File: src/rtl/core_ctrl_pkg.sv
// Shared control types for the pipeline hazard scheduler.
// Holds the FSM encoding, the x0 register index and the stage-control bundle.
package core_ctrl_pkg;

  typedef enum logic [1:0] {
    RUN    = 2'd0,
    DRAIN  = 2'd1,
    HALTED = 2'd2
  } ctrl_state_t;

  localparam logic [4:0] REG_X0 = 5'd0;

  typedef struct packed {
    logic pc_stall;
    logic pc_redirect;
    logic if_id_stall;
    logic if_id_flush;
    logic id_ex_flush;
    logic pipe_freeze;
    logic halted;
  } stage_ctrl_t;

endpackage

File: src/rtl/sat_counter.sv
// Saturating up-counter used for pipeline performance statistics.
// Sticks at all-ones instead of wrapping.
module sat_counter #(
  parameter int W = 16
) (
  input  logic         clk,
  input  logic         rst,
  input  logic         inc,
  output logic [W-1:0] q
);

  always_ff @(posedge clk) begin
    if (rst) begin
      q <= '0;
    end else if (inc && (q != '1)) begin
      q <= q + W'(1);
    end
  end

endmodule

File: src/rtl/hazard_ctrl.sv
// Stall/flush scheduler for the 5-stage pipeline with halt drain FSM.
// Controls are combinational; only FSM, drain count and perf counters are registered.
module hazard_ctrl
  import core_ctrl_pkg::*;
#(
  parameter int DRAIN_CYCLES = 3,
  parameter int CNT_W        = 16
) (
  input  logic             clk,
  input  logic             rst,
  input  logic [4:0]       id_rs1,
  input  logic [4:0]       id_rs2,
  input  logic             id_use_rs1,
  input  logic             id_use_rs2,
  input  logic             id_halt_req,
  input  logic [4:0]       ex_rd,
  input  logic             ex_mem_read,
  input  logic             ex_redirect_taken,
  input  logic             dmem_busy,
  input  logic             resume,
  output logic             pc_stall,
  output logic             pc_redirect,
  output logic             if_id_stall,
  output logic             if_id_flush,
  output logic             id_ex_flush,
  output logic             pipe_freeze,
  output logic             halted,
  output logic [CNT_W-1:0] stall_cnt,
  output logic [CNT_W-1:0] flush_cnt
);

  localparam int DW =
    (DRAIN_CYCLES > 1) ? $clog2(DRAIN_CYCLES) : 1;

  ctrl_state_t   state;
  ctrl_state_t   state_nx;
  logic [DW-1:0] dcnt;
  logic [DW-1:0] dcnt_nx;
  stage_ctrl_t   ctrl;
  logic          lu;

  assign lu = ex_mem_read && (ex_rd != REG_X0) &&
              ((id_use_rs1 && (id_rs1 == ex_rd)) ||
               (id_use_rs2 && (id_rs2 == ex_rd)));

  always_ff @(posedge clk) begin
    if (rst) begin
      state <= RUN;
      dcnt  <= '0;
    end else begin
      state <= state_nx;
      dcnt  <= dcnt_nx;
    end
  end

  always_ff @(posedge clk) begin
    if (!rst && (state == DRAIN)) begin
      assert (!ex_redirect_taken);
    end
  end

  always_comb begin
    ctrl     = '0;
    state_nx = state;
    dcnt_nx  = dcnt;
    if (!rst) begin
      unique case (state)
        RUN: begin
          // EX is frozen while memory waits, so a redirect stays pending
          if (dmem_busy) begin
            ctrl.pc_stall    = 1'b1;
            ctrl.if_id_stall = 1'b1;
            ctrl.pipe_freeze = 1'b1;
          end else if (ex_redirect_taken) begin
            ctrl.pc_redirect = 1'b1;
            ctrl.if_id_flush = 1'b1;
            ctrl.id_ex_flush = 1'b1;
          end else if (lu) begin
            ctrl.pc_stall    = 1'b1;
            ctrl.if_id_stall = 1'b1;
            ctrl.id_ex_flush = 1'b1;
          end else if (id_halt_req) begin
            ctrl.pc_stall    = 1'b1;
            ctrl.if_id_flush = 1'b1;
            state_nx         = DRAIN;
            dcnt_nx          = DW'(DRAIN_CYCLES - 1);
          end
        end
        DRAIN: begin
          ctrl.pc_stall    = 1'b1;
          ctrl.if_id_flush = 1'b1;
          ctrl.pipe_freeze = dmem_busy;
          if (!dmem_busy) begin
            if (dcnt == '0) begin
              state_nx = HALTED;
            end else begin
              dcnt_nx = dcnt - DW'(1);
            end
          end
        end
        HALTED: begin
          ctrl.halted      = 1'b1;
          ctrl.pc_stall    = 1'b1;
          ctrl.if_id_stall = 1'b1;
          if (resume) begin
            state_nx = RUN;
          end
        end
        default: begin
          state_nx = RUN;
        end
      endcase
    end
  end

  assign pc_stall    = ctrl.pc_stall;
  assign pc_redirect = ctrl.pc_redirect;
  assign if_id_stall = ctrl.if_id_stall;
  assign if_id_flush = ctrl.if_id_flush;
  assign id_ex_flush = ctrl.id_ex_flush;
  assign pipe_freeze = ctrl.pipe_freeze;
  assign halted      = ctrl.halted;

  sat_counter #(.W(CNT_W)) u_stall_cnt (
    .clk (clk),
    .rst (rst),
    .inc (ctrl.pc_stall && (state != HALTED)),
    .q   (stall_cnt)
  );

  sat_counter #(.W(CNT_W)) u_flush_cnt (
    .clk (clk),
    .rst (rst),
    .inc (ctrl.if_id_flush),
    .q   (flush_cnt)
  );

endmodule

File: config.mk
export PLATFORM = asap7
export DESIGN_NAME = hazard_ctrl
export DESIGN_NICKNAME = d
export VERILOG_FILES = /design/src/rtl/core_ctrl_pkg.sv /design/src/rtl/sat_counter.sv /design/src/rtl/hazard_ctrl.sv
export SDC_FILE = /design/constraint.sdc
export NUM_CORES = 1
export LEC_CHECK = 0
export BUFFER_PORTS_ARGS = -buffer_cell BUFx2_ASAP7_75t_R
export CORE_ASPECT_RATIO = 0.6
export CORE_MARGIN = 1
export CORE_UTILIZATION = 35
export CORNER = TC
export CTS_CLUSTER_DIAMETER = 5
export DETAILED_ROUTE_END_ITERATION = 10
export PLACE_DENSITY = 0.67
export SLEW_MARGIN = 20
export SYNTH_ARGS = -nofsm -noshare
export SYNTH_HDL_FRONTEND = slang
export SYNTH_SLANG_ARGS = --single-unit
File: constraint.sdc
# times in ps, capacitances in fF
create_clock -name clk -period 1060 [get_ports clk]
set_clock_uncertainty 10 [all_clocks]
set_input_delay 318 -clock clk [delete_from_list [all_inputs] [get_ports clk]]
set_output_delay 318 -clock clk [all_outputs]
set_load 1 [all_outputs]
-- Yosys cells after proc, flatten, opt, wreduce, memory -nomap -nowiden
Cells that the tools add are included.
- bits in registers: 36
- latch bits: 0
- bits in writable memories: 0
- bits in read-only memories: 0
- output and inout port bits: 39
- logic and storage cells: 73
- memories: 0
- add/subtract/negate cells: 3
- $mul: 0
- div/mod/pow operators: 0
- $lt $le $gt $ge: 0
- equality and inequality tests: 15
- shift operators: 0
- multiplexer cells: 36
- bitwise gates (word level): 0
- reduce and logical (&&, ||, !) cells: 15
- operators with widths (kind ; count):
    $add 16x1->16 const B ; 2
    $ne 16x16->1 const B ; 2
    $mux 2 ; 15
    $ne 2x2->1 const B ; 8
    $mux 1 ; 14
    $reduce_and 7->1 ; 2
    $eq 5x5->1 ; 2
    $pmux 1 s2 ; 4
    $logic_and 1x1->1 ; 7
    $mux 7 ; 1
    $pmux 2 s3 ; 1
    $reduce_bool 5->1 ; 1
    $logic_not 2->1 ; 2
    $pmux 2 s2 ; 1
    $eq 2x1->1 const B ; 1
    $eq 2x2->1 const B ; 1
    $ne 2x1->1 const B ; 1
    $reduce_bool 2->1 ; 1
    $reduce_or 2->1 ; 1
    $sub 2x1->2 const B ; 1
    $logic_or 1x1->1 ; 1

-- Longest topological paths before layout
Gate-level depths: netlist of the first run.
- depth after elaboration: 11
- gate-level depth with buffers: 8
- mapped depth without buffers: 6

-- Modules after synthesis
From an unflattened synthesis of the first run, not the netlist that was laid out.
- cell total of the unflattened synthesis: 258
- area, all modules: 32.674 sq um
- modules (own cells, without submodules) (module ; instances ; cells an instance ; area each (sq um)):
    sat_counter (u_flush_cnt) ; 1 ; 95 ; 13.078
    sat_counter (u_stall_cnt) ; 1 ; 97 ; 11.883
    hazard_ctrl ; 1 ; 66 ; 7.713

-- Worst setup path after synthesis of the first run
No wires, ideal clock.
- kind: input port to output port
- start: input ex_rd[4]
- end: output pc_stall
- data arrival time: 481.0 ps
- slack: 251.0 ps
- stages: 6
- path buffers: 1
- cells stage by stage: XNOR2x2 -> AND4x1 -> AO32x1 -> BUFx3 -> AO21x1 -> OA21x2
- longest elaborated chain between the ends: 9
- elaborated cells on any way between the ends: 13
- classes of those cells: eq/ne: 2; mux: 5; reduce/logical: 6
- ends and longest elaborated chain (what ; RTL line ; RTL):
    start: declaration ; hazard_ctrl.sv:16 ; input logic [4:0] ex_rd,
    $eq 5x5->1 (on tied branches) ; hazard_ctrl.sv:43, hazard_ctrl.sv:44 ;
    $logic_and 1x1->1 (on tied branches) ; hazard_ctrl.sv:43, hazard_ctrl.sv:44 ;
    $logic_or 1x1->1 ; hazard_ctrl.sv:43 ; ((id_use_rs1 && (id_rs1 == ex_rd)) ||
    $logic_and 1x1->1 * ; hazard_ctrl.sv:42 ; assign lu = ex_mem_read && (ex_rd != REG_X0) &&
    $mux 1 * ; hazard_ctrl.sv:78 ; end else if (lu) begin
    $mux 1 * ; hazard_ctrl.sv:74 ; end else if (ex_redirect_taken) begin
    $mux 1 * ; hazard_ctrl.sv:70 ; if (dmem_busy) begin
    $pmux 1 s2 * ; hazard_ctrl.sv:67 ; unique case (state)
    $mux 7 * ; hazard_ctrl.sv:66 ; if (!rst) begin
    end: declaration ; hazard_ctrl.sv:21 ; output logic pc_stall,
Mark *: on every way between the ends. The rest lies on a longest branch, timed or not.

-- Worst setup path after layout of the first run
Ends and elaborated chain as after synthesis.

==> results.txt, run 1 <==
----------------------------------------------------
[Timing]
  Final setup TNS ... 0 ps
  Max-slew violation count ... 0
  Slew HR ... between 30 and 40%
  Fin crit share ... between 80 and 90%
  Min Tclk post-route ... 869.0 ps
  Worst path setup slack after routing ... between 150 and 200 ps
  Unrepaired setup endpoints after global routing ... false
  Worst slew pin tran ... a little under 200 ps
  Number of endpoints failing setup at the final stage ... 0
  Fin. Hold Viols ... 0
  Max Clk Rate ... 1.151 GHz

[Pwr]
  Share of total power in sequential cells ... 44.7%
  Switching Power ... 0.02327 mW
  Internal power summed over all cells ... 0.06993 mW
  Clock group share of total power ... approximately two fifths
  Power per standard cell area ... around 2400 nW/um2
  Largest voltage drop on the vdd net ... 725.3 uV
  Standby leakage power ... 35.96 nW
  Net Sw Frac ... 24.96%
  Logic pwr share ... 15.7%

[Worst setup path]
  R2R Path End ... u_flush_cnt.q[4]
  Critical path startpoint category ... input port
  Critical path's most frequent cell ... BUFx2_ASAP7_75t_R
  Slowest Stage Delay on Critical Path ... between 50 and 60 ps
  Critical R2R Launch ... u_flush_cnt.q[3]
  Worst endpoint data arrival time ... 541 ps
  Slowest library cell on the worst path ... AO32x1_ASAP7_75t_R
  End of the critical path ... pc_stall
  Crit end category ... primary output
  List of cells traversed by the critical path ... BUFx2 > XNOR2x2 > AND4x1 > AO32x1 > AO21x1 > OA21x2 > BUFx2
  Crit path from ... ex_rd[4]
  Highest fanout seen on the critical path ... 8
  Register-to-Register Path Depth ... 6
  Register-to-Register Setup Slack ... 673 ps
  Crit Path Class ... in -> out
  Critical path required time ... between 700 and 800 ps

[Route]
  Total iterations of the first detailed-routing run ... 2
  M2 layer wirelength in the final routing ... 306 um
  Post-detailed-route DRC marker count ... 0
  Drt via density ... ~6.8
  M3 layer wire length in the routed design ... 275 um
  Wire length reported by the detailed router ... 680 um
  DR vias ... 2,509
  Number of DRC markers after the initial detailed-route iteration ... 37
  Detail Route M4 WL ... around 76 um
  Final ANT Viol Nets ... 0
  Detail-routed net length per standard cell ... about 1.8 um
  DR top layer ... M5

[Clock tree]
  Clock transition at the registers of the reported paths ... between 20 and 25 ps
  Hold Buf Count CTS ... 0
  Clk Latency, worst-skew pair ... roughly 56 ps
  H-tree levels ... 2
  Number of gates given a new drive strength after cts ... 0
  TritonCTS sink count ... 36
  Clk root buf ... BUFx4_ASAP7_75t_R
  CTS tree ... done
  Inserted Clock Buffers ... 5
  Maximum count of clock buffers along a single path ... 2
  Setup fix buffers added after clock tree synthesis ... 0

[Logic synthesis]
  Sequential element share of the synthesized area ... 33.36%
  Count of synthesis-stage warnings from yosys ... 1
  Fraction of the mapped netlist area in adder cells ... 0%
  Main synth FF type ... DFFHQNx1_ASAP7_75t_R
  Number of different library cells in the post-synthesis netlist ... 31
  Simple logic cell fraction of the synthesized area ... between 20% and 30%
  Flops & latches, synth ... 36
  Async set-reset flop share out of synthesis ... 0%
  Area contributors post-synth ... DFFHQNx1_ASAP7_75t_R, OA211x2_ASAP7_75t_R, INVx1_ASAP7_75t_R
  Combinational family with the most area after synthesis ... compound AO/OA/AOI/OAI gates
  Number of nets in the synthesized netlist ... 281
  Average instance area after synthesis ... 0.1224 um2
  Compound-cell area share of the yosys netlist ... a little over a quarter
  Post-synthesis share of cell area spent on xor and xnor gates ... 5.097%
  Synth top area share ... 33.36%
  Synth Instances ... 257
  Cell taking the most area after synthesis ... DFFHQNx1_ASAP7_75t_R
  Post-synthesis instance area ... roughly 31 um2

[Cells and area]
  Share of final-layout standard cells stronger than drive strength 1 ... 42.63%
  Fillers ... 444
  Layout overhead on the synthesized area ... 21.41%
  Commonest non-fill, non-tap cell in the layout ... BUFx2_ASAP7_75t_R
  Final cell area excluding filler cells ... 38.20 um2
  Number of nets in the final layout ... 342
  Most used cells in the layout excluding fill and tap cells ... BUFx2_ASAP7_75t_R, INVx1_ASAP7_75t_R, DFFHQNx1_ASAP7_75t_R
  Number of diodes ... 0

[Die]
  Die Outline Area ... around 130 um2
  IO Count ... 63
  Die boundary width ... 14.24 um
  Effective utilization at floorplan ... between 30 and 40%
  Die Y-Extent ... just over 9 um
  Core footprint ... 85.67 um2
  Std-Cell Rows ... 26

[Worst hold path]
  Beginning of the worst hold path ... u_stall_cnt.q[15]
  Classification of the worst-slack hold path ... reg -> reg

[Place]
  Weighted congestion at the end of routability-driven global placement ... 0.5461
  Detailed-placement wirelength estimate ... 527.7 um
  Number of I/O port buffers ... 62
  Cell area after placement ... about 37 um2
  Worst slack at placement ... 191.6 ps

[Global route]
  Largest net degree at the start of global routing ... 27
  Aggregate global-route resource usage ... 6.475%
  Global-route wire length before repair ... between 1000 and 1500 um
  GRT overflow ... 0
  Number of global-route vias before repair ... 2,332

[Outcome]
  Run status ... finished, final reports clean

[Flow run]
  Max-Cap Viols ... 0

----------------------------------------------------
## sequential cells by signal (all words and copies together) (netlist names)
| register | flops |
|---|---|
| u_stall_cnt.q | 16 |
| u_flush_cnt.q | 16 |
| dcnt | 2 |
| state | 2 |
## worst min-delay path by stage
stage / slack (ps) / cells after the start / to
floorplan: 43 / 1 / u_stall_cnt.q[15]
global placement: 45 / 1 / u_stall_cnt.q[15]
detailed placement: 46 / 1 / u_stall_cnt.q[15]
CTS: 46 / 1 / u_stall_cnt.q[15]
global route: 48 / 1 / u_stall_cnt.q[15]
finish: 45 / 1 / u_stall_cnt.q[15]
## cell type report
class	instances	area, um2	area share [%]
clock inverters	1	0.07290	0.1908
clock buffers	7	1.152	3.015
multi-input cells	171	18.36	48.05
well taps	52	1.516	3.969
flip-flops and latches	36	10.50	27.48
inverters	39	1.706	4.466
repair buffers	65	4.899	12.82
## power by group through the flow
stage          clock network, mW  registers [mW]  logic, mW
2_1_floorplan                  0          0.0432     0.0111
3_3_place_gp                   0          0.0434     0.0140
3_5_place_dp                   0          0.0434     0.0141
4_1_cts                   0.0376          0.0417     0.0141
5_1_grt                   0.0387          0.0417     0.0153
6_report                  0.0369          0.0417     0.0146
## per-stage QoR
stage / power [mW] / hold slack (ps) / std cells / util (%)
after floorplan: 0.05433 / 43.26 / 257 / -
after global placement: 0.05738 / 45.17 / 361 / 42.82
after detailed placement: 0.05749 / 45.87 / 361 / 42.82
after CTS: 0.09337 / 45.82 / 369 / 44.25
after global routing: 0.09579 / 48.09 / 371 / 44.59
final: 0.09324 / 45.16 / 371 / 44.59
## synth_stat cells (all sizes together), types with 10 or more instances
| cell type | count |
|---|---|
| OA21 | 16 |
| AND3 | 16 |
| OR3 | 15 |
| XNOR2 | 10 |
| OR4 | 11 |
| DFFHQN | 36 |
| OAI21 | 13 |
| OA211 | 16 |
| AO21 | 14 |
| AND2 | 11 |
| INV | 39 |
| NOR2 | 14 |
| BUF | 11 |
## logic make-up (layout without fill, tap and decap cells)
family | count (synthesis) | in the layout
xor gates and xnor gates | 10 | 10
buffers and inverters | 50 | 112
AOI/OAI and AO/OA | 74 | 74
and+or+nand+nor | 87 | 87
DFF | 36 | 36
## critical path, delay by kind of cell
kind	cells	cell delay, ps
XOR/XNOR	1	30
AND/OR/NAND/NOR	1	29
AO/OA/AOI/OAI	3	123
buffers and inverters	2	38
## metal layers
| metal | vias to the layer above | track usage [%] |
|---|---|---|
| M7 | - | 0 |
| M6 | 0 | 0 |
| M5 | 0 | 1.939 |
| M4 | 34 | 3.875 |
| M3 | 132 | 10.39 |
| M2 | 1315 | 15.81 |
| M1 | 1028 | - |
Power figures use the tool's default switching activity.
==> run 2: changes to the inputs <==
--- a/config.mk
+++ b/config.mk
@@ -5,6 +5,7 @@
 export SDC_FILE = /design/constraint.sdc
 export NUM_CORES = 1
 export LEC_CHECK = 0
+export ABC_AREA = 1
 export BUFFER_PORTS_ARGS = -buffer_cell BUFx2_ASAP7_75t_R
 export CORE_ASPECT_RATIO = 0.6
 export CORE_MARGIN = 1
@@ -12,7 +13,7 @@
 export CORNER = TC
 export CTS_CLUSTER_DIAMETER = 5
 export DETAILED_ROUTE_END_ITERATION = 10
-export PLACE_DENSITY = 0.67
+export PLACE_DENSITY = 0.65
 export SLEW_MARGIN = 20
 export SYNTH_ARGS = -nofsm -noshare
 export SYNTH_HDL_FRONTEND = slang
==> constraint.sdc (replaced) <==
# times in ps, capacitances in fF
create_clock -name clk -period 875 [get_ports clk]
set_clock_uncertainty 10 [all_clocks]
set_input_delay 262.5 -clock clk [delete_from_list [all_inputs] [get_ports clk]]
set_output_delay 262.5 -clock clk [all_outputs]
set_load 1 [all_outputs]
==> run 2 against run 1 <==
Highest routed layer unchanged. Largest power group unchanged. Total power rose by 10%. Global-route usage fell by 0.68 points. Via count rose by 6.4%. Critical path type unchanged.
==> results.txt, run 2 <==
----------------------------------------------------
[Global route]
  Aggregate global-route resource usage ... ~5.8%
  Largest net degree at the start of global routing ... 25
  Number of global-route vias before repair ... 2,629
  GRT overflow ... 0
  Global-route wire length before repair ... 1228 um

[Timing]
  Min Tclk post-route ... 742.3 ps
  Worst path setup slack after routing ... 132.7 ps
  Number of endpoints failing setup at the final stage ... 0
  Unrepaired setup endpoints after global routing ... false
  Max-slew violation count ... 0
  Fin. Hold Viols ... 0
  Max Clk Rate ... around 1.3 GHz
  Final setup TNS ... 0 ps
  Worst slew pin tran ... around 220 ps
  Slew HR ... between 30% and 40%
  Fin crit share ... 84.83%

[Clock tree]
  Number of gates given a new drive strength after cts ... 0
  Clock transition at the registers of the reported paths ... 22 ps
  CTS tree ... done
  Clk root buf ... BUFx4_ASAP7_75t_R
  Inserted Clock Buffers ... 5
  H-tree levels ... 2
  TritonCTS sink count ... 36
  Clk Latency, worst-skew pair ... 56 ps
  Setup fix buffers added after clock tree synthesis ... 0
  Hold Buf Count CTS ... 0
  Maximum count of clock buffers along a single path ... 2

[Cells and area]
  Multi-input gate area ... 25.65 um2
  Layout overhead on the synthesized area ... 14.80%
  Final design utilization ... 41.22%
  Commonest non-fill, non-tap cell in the layout ... BUFx2_ASAP7_75t_R
  Register Area ... 10.50 um2
  Fillers ... 568
  Largest registers ... u_flush_cnt.q: 16 flops, u_stall_cnt.q: 16 flops
  Share of final-layout standard cells stronger than drive strength 1 ... about a third
  Number of diodes ... 0
  Most used cells in the layout excluding fill and tap cells ... BUFx2_ASAP7_75t_R, INVx1_ASAP7_75t_R, NAND2x1_ASAP7_75t_R
  Number of nets in the final layout ... 398
  Final cell area excluding filler cells ... approximately 46 um2

[Route]
  Number of DRC markers after the initial detailed-route iteration ... 24
  Detail-routed net length per standard cell ... 1.694 um
  Post-detailed-route DRC marker count ... 0
  Final ANT Viol Nets ... 0
  Wire length reported by the detailed router ... ~740 um
  Drt via density ... 6.152
  Total iterations of the first detailed-routing run ... 2
  DR vias ... approximately 2,700

[Logic synthesis]
  Number of nets in the synthesized netlist ... about 340
  Fraction of the mapped netlist area in adder cells ... 0%
  Flops & latches, synth ... 36
  Compound-cell area share of the yosys netlist ... 19.15%
  Dominant cell by count in the synthesized netlist ... INVx1_ASAP7_75t_R
  Area contributors post-synth ... DFFHQNx1_ASAP7_75t_R, XOR2x2_ASAP7_75t_R, NAND3x1_ASAP7_75t_R
  Count of synthesis-stage warnings from yosys ... 1
  Most common library cells after synthesis ... INVx1_ASAP7_75t_R, NAND2x1_ASAP7_75t_R, DFFHQNx1_ASAP7_75t_R
  Number of different library cells in the post-synthesis netlist ... 29
  Synth Instances ... 315
  Async set-reset flop share out of synthesis ... 0%
  Post-synthesis share of cell area spent on xor and xnor gates ... a little under an eighth
  Post-synthesis instance area ... 39.89 um2
  Cell taking the most area after synthesis ... DFFHQNx1_ASAP7_75t_R
  Simple logic cell fraction of the synthesized area ... 33.48%
  Synth top area share ... roughly a quarter
  Sequential element share of the synthesized area ... a little over a quarter
  Combinational family with the most area after synthesis ... simple AND/OR/NAND/NOR gates
  Main synth FF type ... DFFHQNx1_ASAP7_75t_R
  Average instance area after synthesis ... between 0.1 and 0.15 um2

[Die]
  Die boundary width ... approximately 16 um
  Std-Cell Rows ... 30
  Core footprint ... ~110 um2
  Effective utilization at floorplan ... 35.91%
  IO Count ... 63
  Die Y-Extent ... 10.27 um
  Die Outline Area ... 162.1 um2

[Worst setup path]
  Critical path startpoint category ... input port
  Critical path required time ... 603 ps
  Crit end category ... primary output
  Highest fanout seen on the critical path ... 3
  Crit Path Class ... in -> out
  Worst endpoint data arrival time ... 470 ps

[Place]
  Worst slack at placement ... around 130 ps
  Detailed-placement wirelength estimate ... 584.2 um
  Cell area after placement ... 45.01 um2
  Number of I/O port buffers ... 62
  Weighted congestion at the end of routability-driven global placement ... 0.5421

[Pwr]
  Standby leakage power ... about 40 nW
  Power per standard cell area ... 2239 nW/um2
  Switching Power ... 0.02883 mW
  Net Sw Frac ... between 20 and 30%
  Largest voltage drop on the vdd net ... 487.8 uV
  Internal power summed over all cells ... 0.07369 mW
  Logic pwr share ... 18.9%
  Share of total power in sequential cells ... 49.2%
  Clock group share of total power ... 31.9%

[Flow run]
  Max-Cap Viols ... 0

[Worst hold path]
  Classification of the worst-slack hold path ... reg -> reg

[Outcome]
  Run status ... finished, final reports clean

----------------------------------------------------
[run 2: changes by cell type in the layout (fill, tap and decap cells not counted), moves of 8 or more]
cell	before	now
NOR2x1_ASAP7_75t_R	13	25
AO21x1_ASAP7_75t_R	14	4
OR3x1_ASAP7_75t_R	15	3
NAND3x1_ASAP7_75t_R	0	26
OAI21x1_ASAP7_75t_R	13	24
NAND2x1_ASAP7_75t_R	5	39
AND2x2_ASAP7_75t_R	11	3
OA21x2_ASAP7_75t_R	16	4
OA211x2_ASAP7_75t_R	16	1
AOI21x1_ASAP7_75t_R	4	34
XOR2x2_ASAP7_75t_R	0	29
OR4x1_ASAP7_75t_R	11	0
XNOR2x2_ASAP7_75t_R	10	0
[run 2: routing by layer]
layer  track usage [%]  wire (um)  vias up  share of wire, %
M1                   -          -     1111                 -
M2               14.16        348     1410                47
M3               9.635        292      115                40
M4               3.102         70       34               9.5
M5               1.738         24        0               3.3
M6                   0          0        0                 0
M7                   0          0        -                 0
[run 2: through the flow]
stage,power (mW),std cells,hold slack [ps]
floorplan,0.06857,315,41.45
global placement,0.07205,427,42.92
detailed placement,0.07214,427,43.58
CTS,0.1038,434,43.63
global route,0.1062,434,45.33
finish,0.1026,434,43.22
[run 2: cell families (layout without fill, tap and decap cells)]
kind of cell	count (synthesis)	after routing
AO/OA/AOI/OAI	67	67
XOR/XNOR	29	29
buffers and inverters	63	122
flip-flops	36	36
AND/OR/NAND/NOR	120	120
[run 2: worst max-delay path, stage by stage]
cell	delay (ps)
BUFx2_ASAP7_75t_R	19
XOR2x2_ASAP7_75t_R	34
NOR2x1_ASAP7_75t_R	11
NAND3x1_ASAP7_75t_R	20
AOI21x1_ASAP7_75t_R	18
AOI21x1_ASAP7_75t_R	23
NAND2x1_ASAP7_75t_R	19
OA211x2_ASAP7_75t_R	40
BUFx2_ASAP7_75t_R	22
[run 2: power groups by stage]
stage | Combinational [mW] | Sequential [mW] | Clock (mW)
after global routing | 0.0205 | 0.0505 | 0.0352
final | 0.0194 | 0.0505 | 0.0327
after detailed placement | 0.0196 | 0.0525 | 0
after floorplan | 0.0163 | 0.0523 | 0
after global placement | 0.0195 | 0.0525 | 0
after CTS | 0.0196 | 0.0505 | 0.0337
[run 2: worst paths after layout]
check               startpoint                end  slack [ps]  cells past startpoint
max reg2reg   u_stall_cnt.q[0]   u_stall_cnt.q[5]         479                     12
min reg2reg  u_stall_cnt.q[15]  u_stall_cnt.q[15]          43                      1
max                   ex_rd[0]           pc_stall         133                      9
min          u_stall_cnt.q[15]  u_stall_cnt.q[15]          43                      1
[run 2: area by class of cell]
type | count | area share [%]
Timing Repair Buffer | 64 | 10.25
Multi-Input combinational cell | 216 | 56.00
Tap cell | 60 | 3.820
Inverter | 51 | 5.285
Clock buffer | 7 | 1.719
Sequential cell | 36 | 22.92
==> run 3: changes to the inputs <==
--- a/config.mk
+++ b/config.mk
@@ -5,7 +5,7 @@
 export SDC_FILE = /design/constraint.sdc
 export NUM_CORES = 1
 export LEC_CHECK = 0
-export ABC_AREA = 1
+export ABC_AREA = 0
 export BUFFER_PORTS_ARGS = -buffer_cell BUFx2_ASAP7_75t_R
 export CORE_ASPECT_RATIO = 0.6
 export CORE_MARGIN = 1
@@ -13,7 +13,7 @@
 export CORNER = TC
 export CTS_CLUSTER_DIAMETER = 5
 export DETAILED_ROUTE_END_ITERATION = 10
-export PLACE_DENSITY = 0.65
+export PLACE_DENSITY = 0.69
 export SLEW_MARGIN = 20
 export SYNTH_ARGS = -nofsm -noshare
 export SYNTH_HDL_FRONTEND = slang
==> constraint.sdc (replaced) <==
# times in ps, capacitances in fF
create_clock -name clk -period 590 [get_ports clk]
set_clock_uncertainty 10 [all_clocks]
set_input_delay 177 -clock clk [delete_from_list [all_inputs] [get_ports clk]]
set_output_delay 177 -clock clk [all_outputs]
set_load 1 [all_outputs]
==> run 3 against run 2 <==
Cell count decreased by 14%. Highest routed layer unchanged. Clock-buffer cell count down 2. Setup slack got worse by 110 ps. First-iteration DRC count rose by 46%. Critical path depth is 2 lower. Cell area shrank 18%.
==> results.txt, run 3 (synthesized netlist as in run 1, its figures left out) <==
----------------------------------------------------
[Worst setup path]
  Crit path from ... ex_rd[4]
  Highest fanout seen on the critical path ... 8
  Slowest Stage Delay on Critical Path ... 55 ps
  List of cells traversed by the critical path ... BUFx2 > XNOR2x2 > AND4x1 > AO32x1 > AO21x1 > OA21x2 > BUFx2
  Critical path required time ... 403 ps
  Gate family responsible for the most delay along the worst path ... compound AO/OA/AOI/OAI gates
  Worst endpoint data arrival time ... 383 ps
  Combined buffer and inverter count along the critical path ... 2
  Critical path startpoint category ... input port
  Critical R2R Launch ... u_flush_cnt.q[3]
  Slowest library cell on the worst path ... AO32x1_ASAP7_75t_R
  Critical path's most frequent cell ... BUFx2_ASAP7_75t_R
  Crit Path Class ... in -> out
  Crit end category ... primary output

[Route]
  Wire length reported by the detailed router ... 642 um
  Total iterations of the first detailed-routing run ... 4
  Drt via density ... 6.858
  DR vias ... 2,551
  Final ANT Viol Nets ... 0
  Post-detailed-route DRC marker count ... 0
  Number of DRC markers after the initial detailed-route iteration ... 35
  Detail-routed net length per standard cell ... 1.726 um

[Timing]
  Fin crit share ... between 90 and 100%
  Fin. Hold Viols ... 0
  Worst path setup slack after routing ... between 15 and 20 ps
  Final setup TNS ... 0 ps
  Min Tclk post-route ... roughly 570 ps
  Slew HR ... 66.51%
  Worst slew pin tran ... between 100 and 150 ps
  Max-slew violation count ... 0
  Max Clk Rate ... 1.754 GHz
  Number of endpoints failing setup at the final stage ... 0
  Unrepaired setup endpoints after global routing ... false

[Place]
  Cell area after placement ... 36.95 um2
  Detailed-placement wirelength estimate ... 501.4 um
  Number of I/O port buffers ... between 60 and 70
  Weighted congestion at the end of routability-driven global placement ... 0.5543
  Worst slack at placement ... 18.47 ps

[Cells and area]
  Final cell area excluding filler cells ... 37.67 um2
  Final design utilization ... 43.98%
  Register Area ... 10.50 um2
  Largest registers ... u_flush_cnt.q: 16 flops, u_stall_cnt.q: 16 flops
  Number of nets in the final layout ... 343
  Commonest non-fill, non-tap cell in the layout ... BUFx2_ASAP7_75t_R
  Multi-input gate area ... 18.36 um2
  Share of final-layout standard cells stronger than drive strength 1 ... a little over two fifths
  Number of diodes ... 0
  Fillers ... 440
  Most used cells in the layout excluding fill and tap cells ... BUFx2_ASAP7_75t_R, INVx1_ASAP7_75t_R, DFFHQNx1_ASAP7_75t_R
  Layout overhead on the synthesized area ... 19.74%

[Die]
  Die Outline Area ... 133.1 um2
  Std-Cell Rows ... 26
  Die boundary width ... 14.24 um
  Die Y-Extent ... about 9.3 um
  Core footprint ... 85.67 um2
  IO Count ... 63
  Effective utilization at floorplan ... 36.73%

[Pwr]
  Total power draw ... 0.1441 mW
  Largest voltage drop on the vdd net ... 875.0 uV
  Standby leakage power ... 34.97 nW
  Power per standard cell area ... about 3800 nW/um2

[Global route]
  Largest net degree at the start of global routing ... 29
  Number of global-route vias before repair ... 2,324
  Global-route wire length before repair ... 1021 um
  GRT overflow ... 0
  Aggregate global-route resource usage ... 5.959%

[Clock tree]
  H-tree levels ... 2
  Maximum count of clock buffers along a single path ... 2
  Hold Buf Count CTS ... 0
  TritonCTS sink count ... 36
  Setup fix buffers added after clock tree synthesis ... 0
  Clk Latency, worst-skew pair ... 56 ps
  Clock transition at the registers of the reported paths ... 24 ps
  Inserted Clock Buffers ... 5
  CTS tree ... done
  Number of gates given a new drive strength after cts ... 0
  Clk root buf ... BUFx4_ASAP7_75t_R

[Outcome]
  Run status ... finished, final reports clean

[Flow run]
  Max-Cap Viols ... 0

[Worst hold path]
  Classification of the worst-slack hold path ... reg -> reg
  Beginning of the worst hold path ... u_stall_cnt.q[15]

----------------------------------------------------
## run 3: cell types whose count changed in the layout (fill, tap and decap cells not counted), sizes merged, moves of 12 or more
cell,change
NAND2,-37
AOI21,-30
XOR2,-29
NAND3,-26
OA211,+15
NOR2,-14
OA21,+12
OR3,+12
## run 3: report_power, final
| group | internal (mW) | total [mW] | switching, mW |
|---|---|---|---|
| registers | 0.0732 | 0.0749 | 0.00163 |
| clock network | 0.0174 | 0.0432 | 0.0258 |
| logic | 0.0124 | 0.0260 | 0.0136 |
| total | 0.103 | 0.144 | 0.0410 |
## run 3: layout make-up
cell class	instances	area share, %
tap	52	4.025
timing repair buffer	66	12.93
clock buffer	5	1.354
clock inverter	3	0.5805
sequential	36	27.86
multi-input combinational	171	48.72
inverter	39	4.528
## run 3: metal layers
| metal | vias to the layer above | GRT usage [%] | wire length (um) |
|---|---|---|---|
| M6 | 0 | 0 | 0 |
| M7 | - | 0 | 0 |
| M1 | 1030 | - | - |
| M2 | 1314 | 14.41 | 280 |
| M3 | 174 | 9.497 | 255 |
| M4 | 33 | 3.784 | 87 |
| M5 | 0 | 1.812 | 19 |
## run 3: final timing paths
path	end	slack, ps	cells past startpoint
min reg2reg	u_stall_cnt.q[15]	45	1
max	pc_stall	20	7
min	u_stall_cnt.q[15]	45	1
max reg2reg	u_flush_cnt.q[4]	233	7
## run 3: worst reg2reg max path: cells and delay by family (launching register included)
kind | cells | stage delay [ps]
AND/OR/NAND/NOR | 4 | 190
flip-flops | 1 | 69
AO/OA/AOI/OAI | 2 | 48
buffers and inverters | 1 | 38
## run 3: per-stage QoR
stage | hold WS, ps | std cells
2_1_floorplan | 43.26 | 257
3_3_place_gp | 45.32 | 364
3_5_place_dp | 45.91 | 364
4_1_cts | 45.74 | 372
5_1_grt | 48.17 | 372
6_report | 45.37 | 372
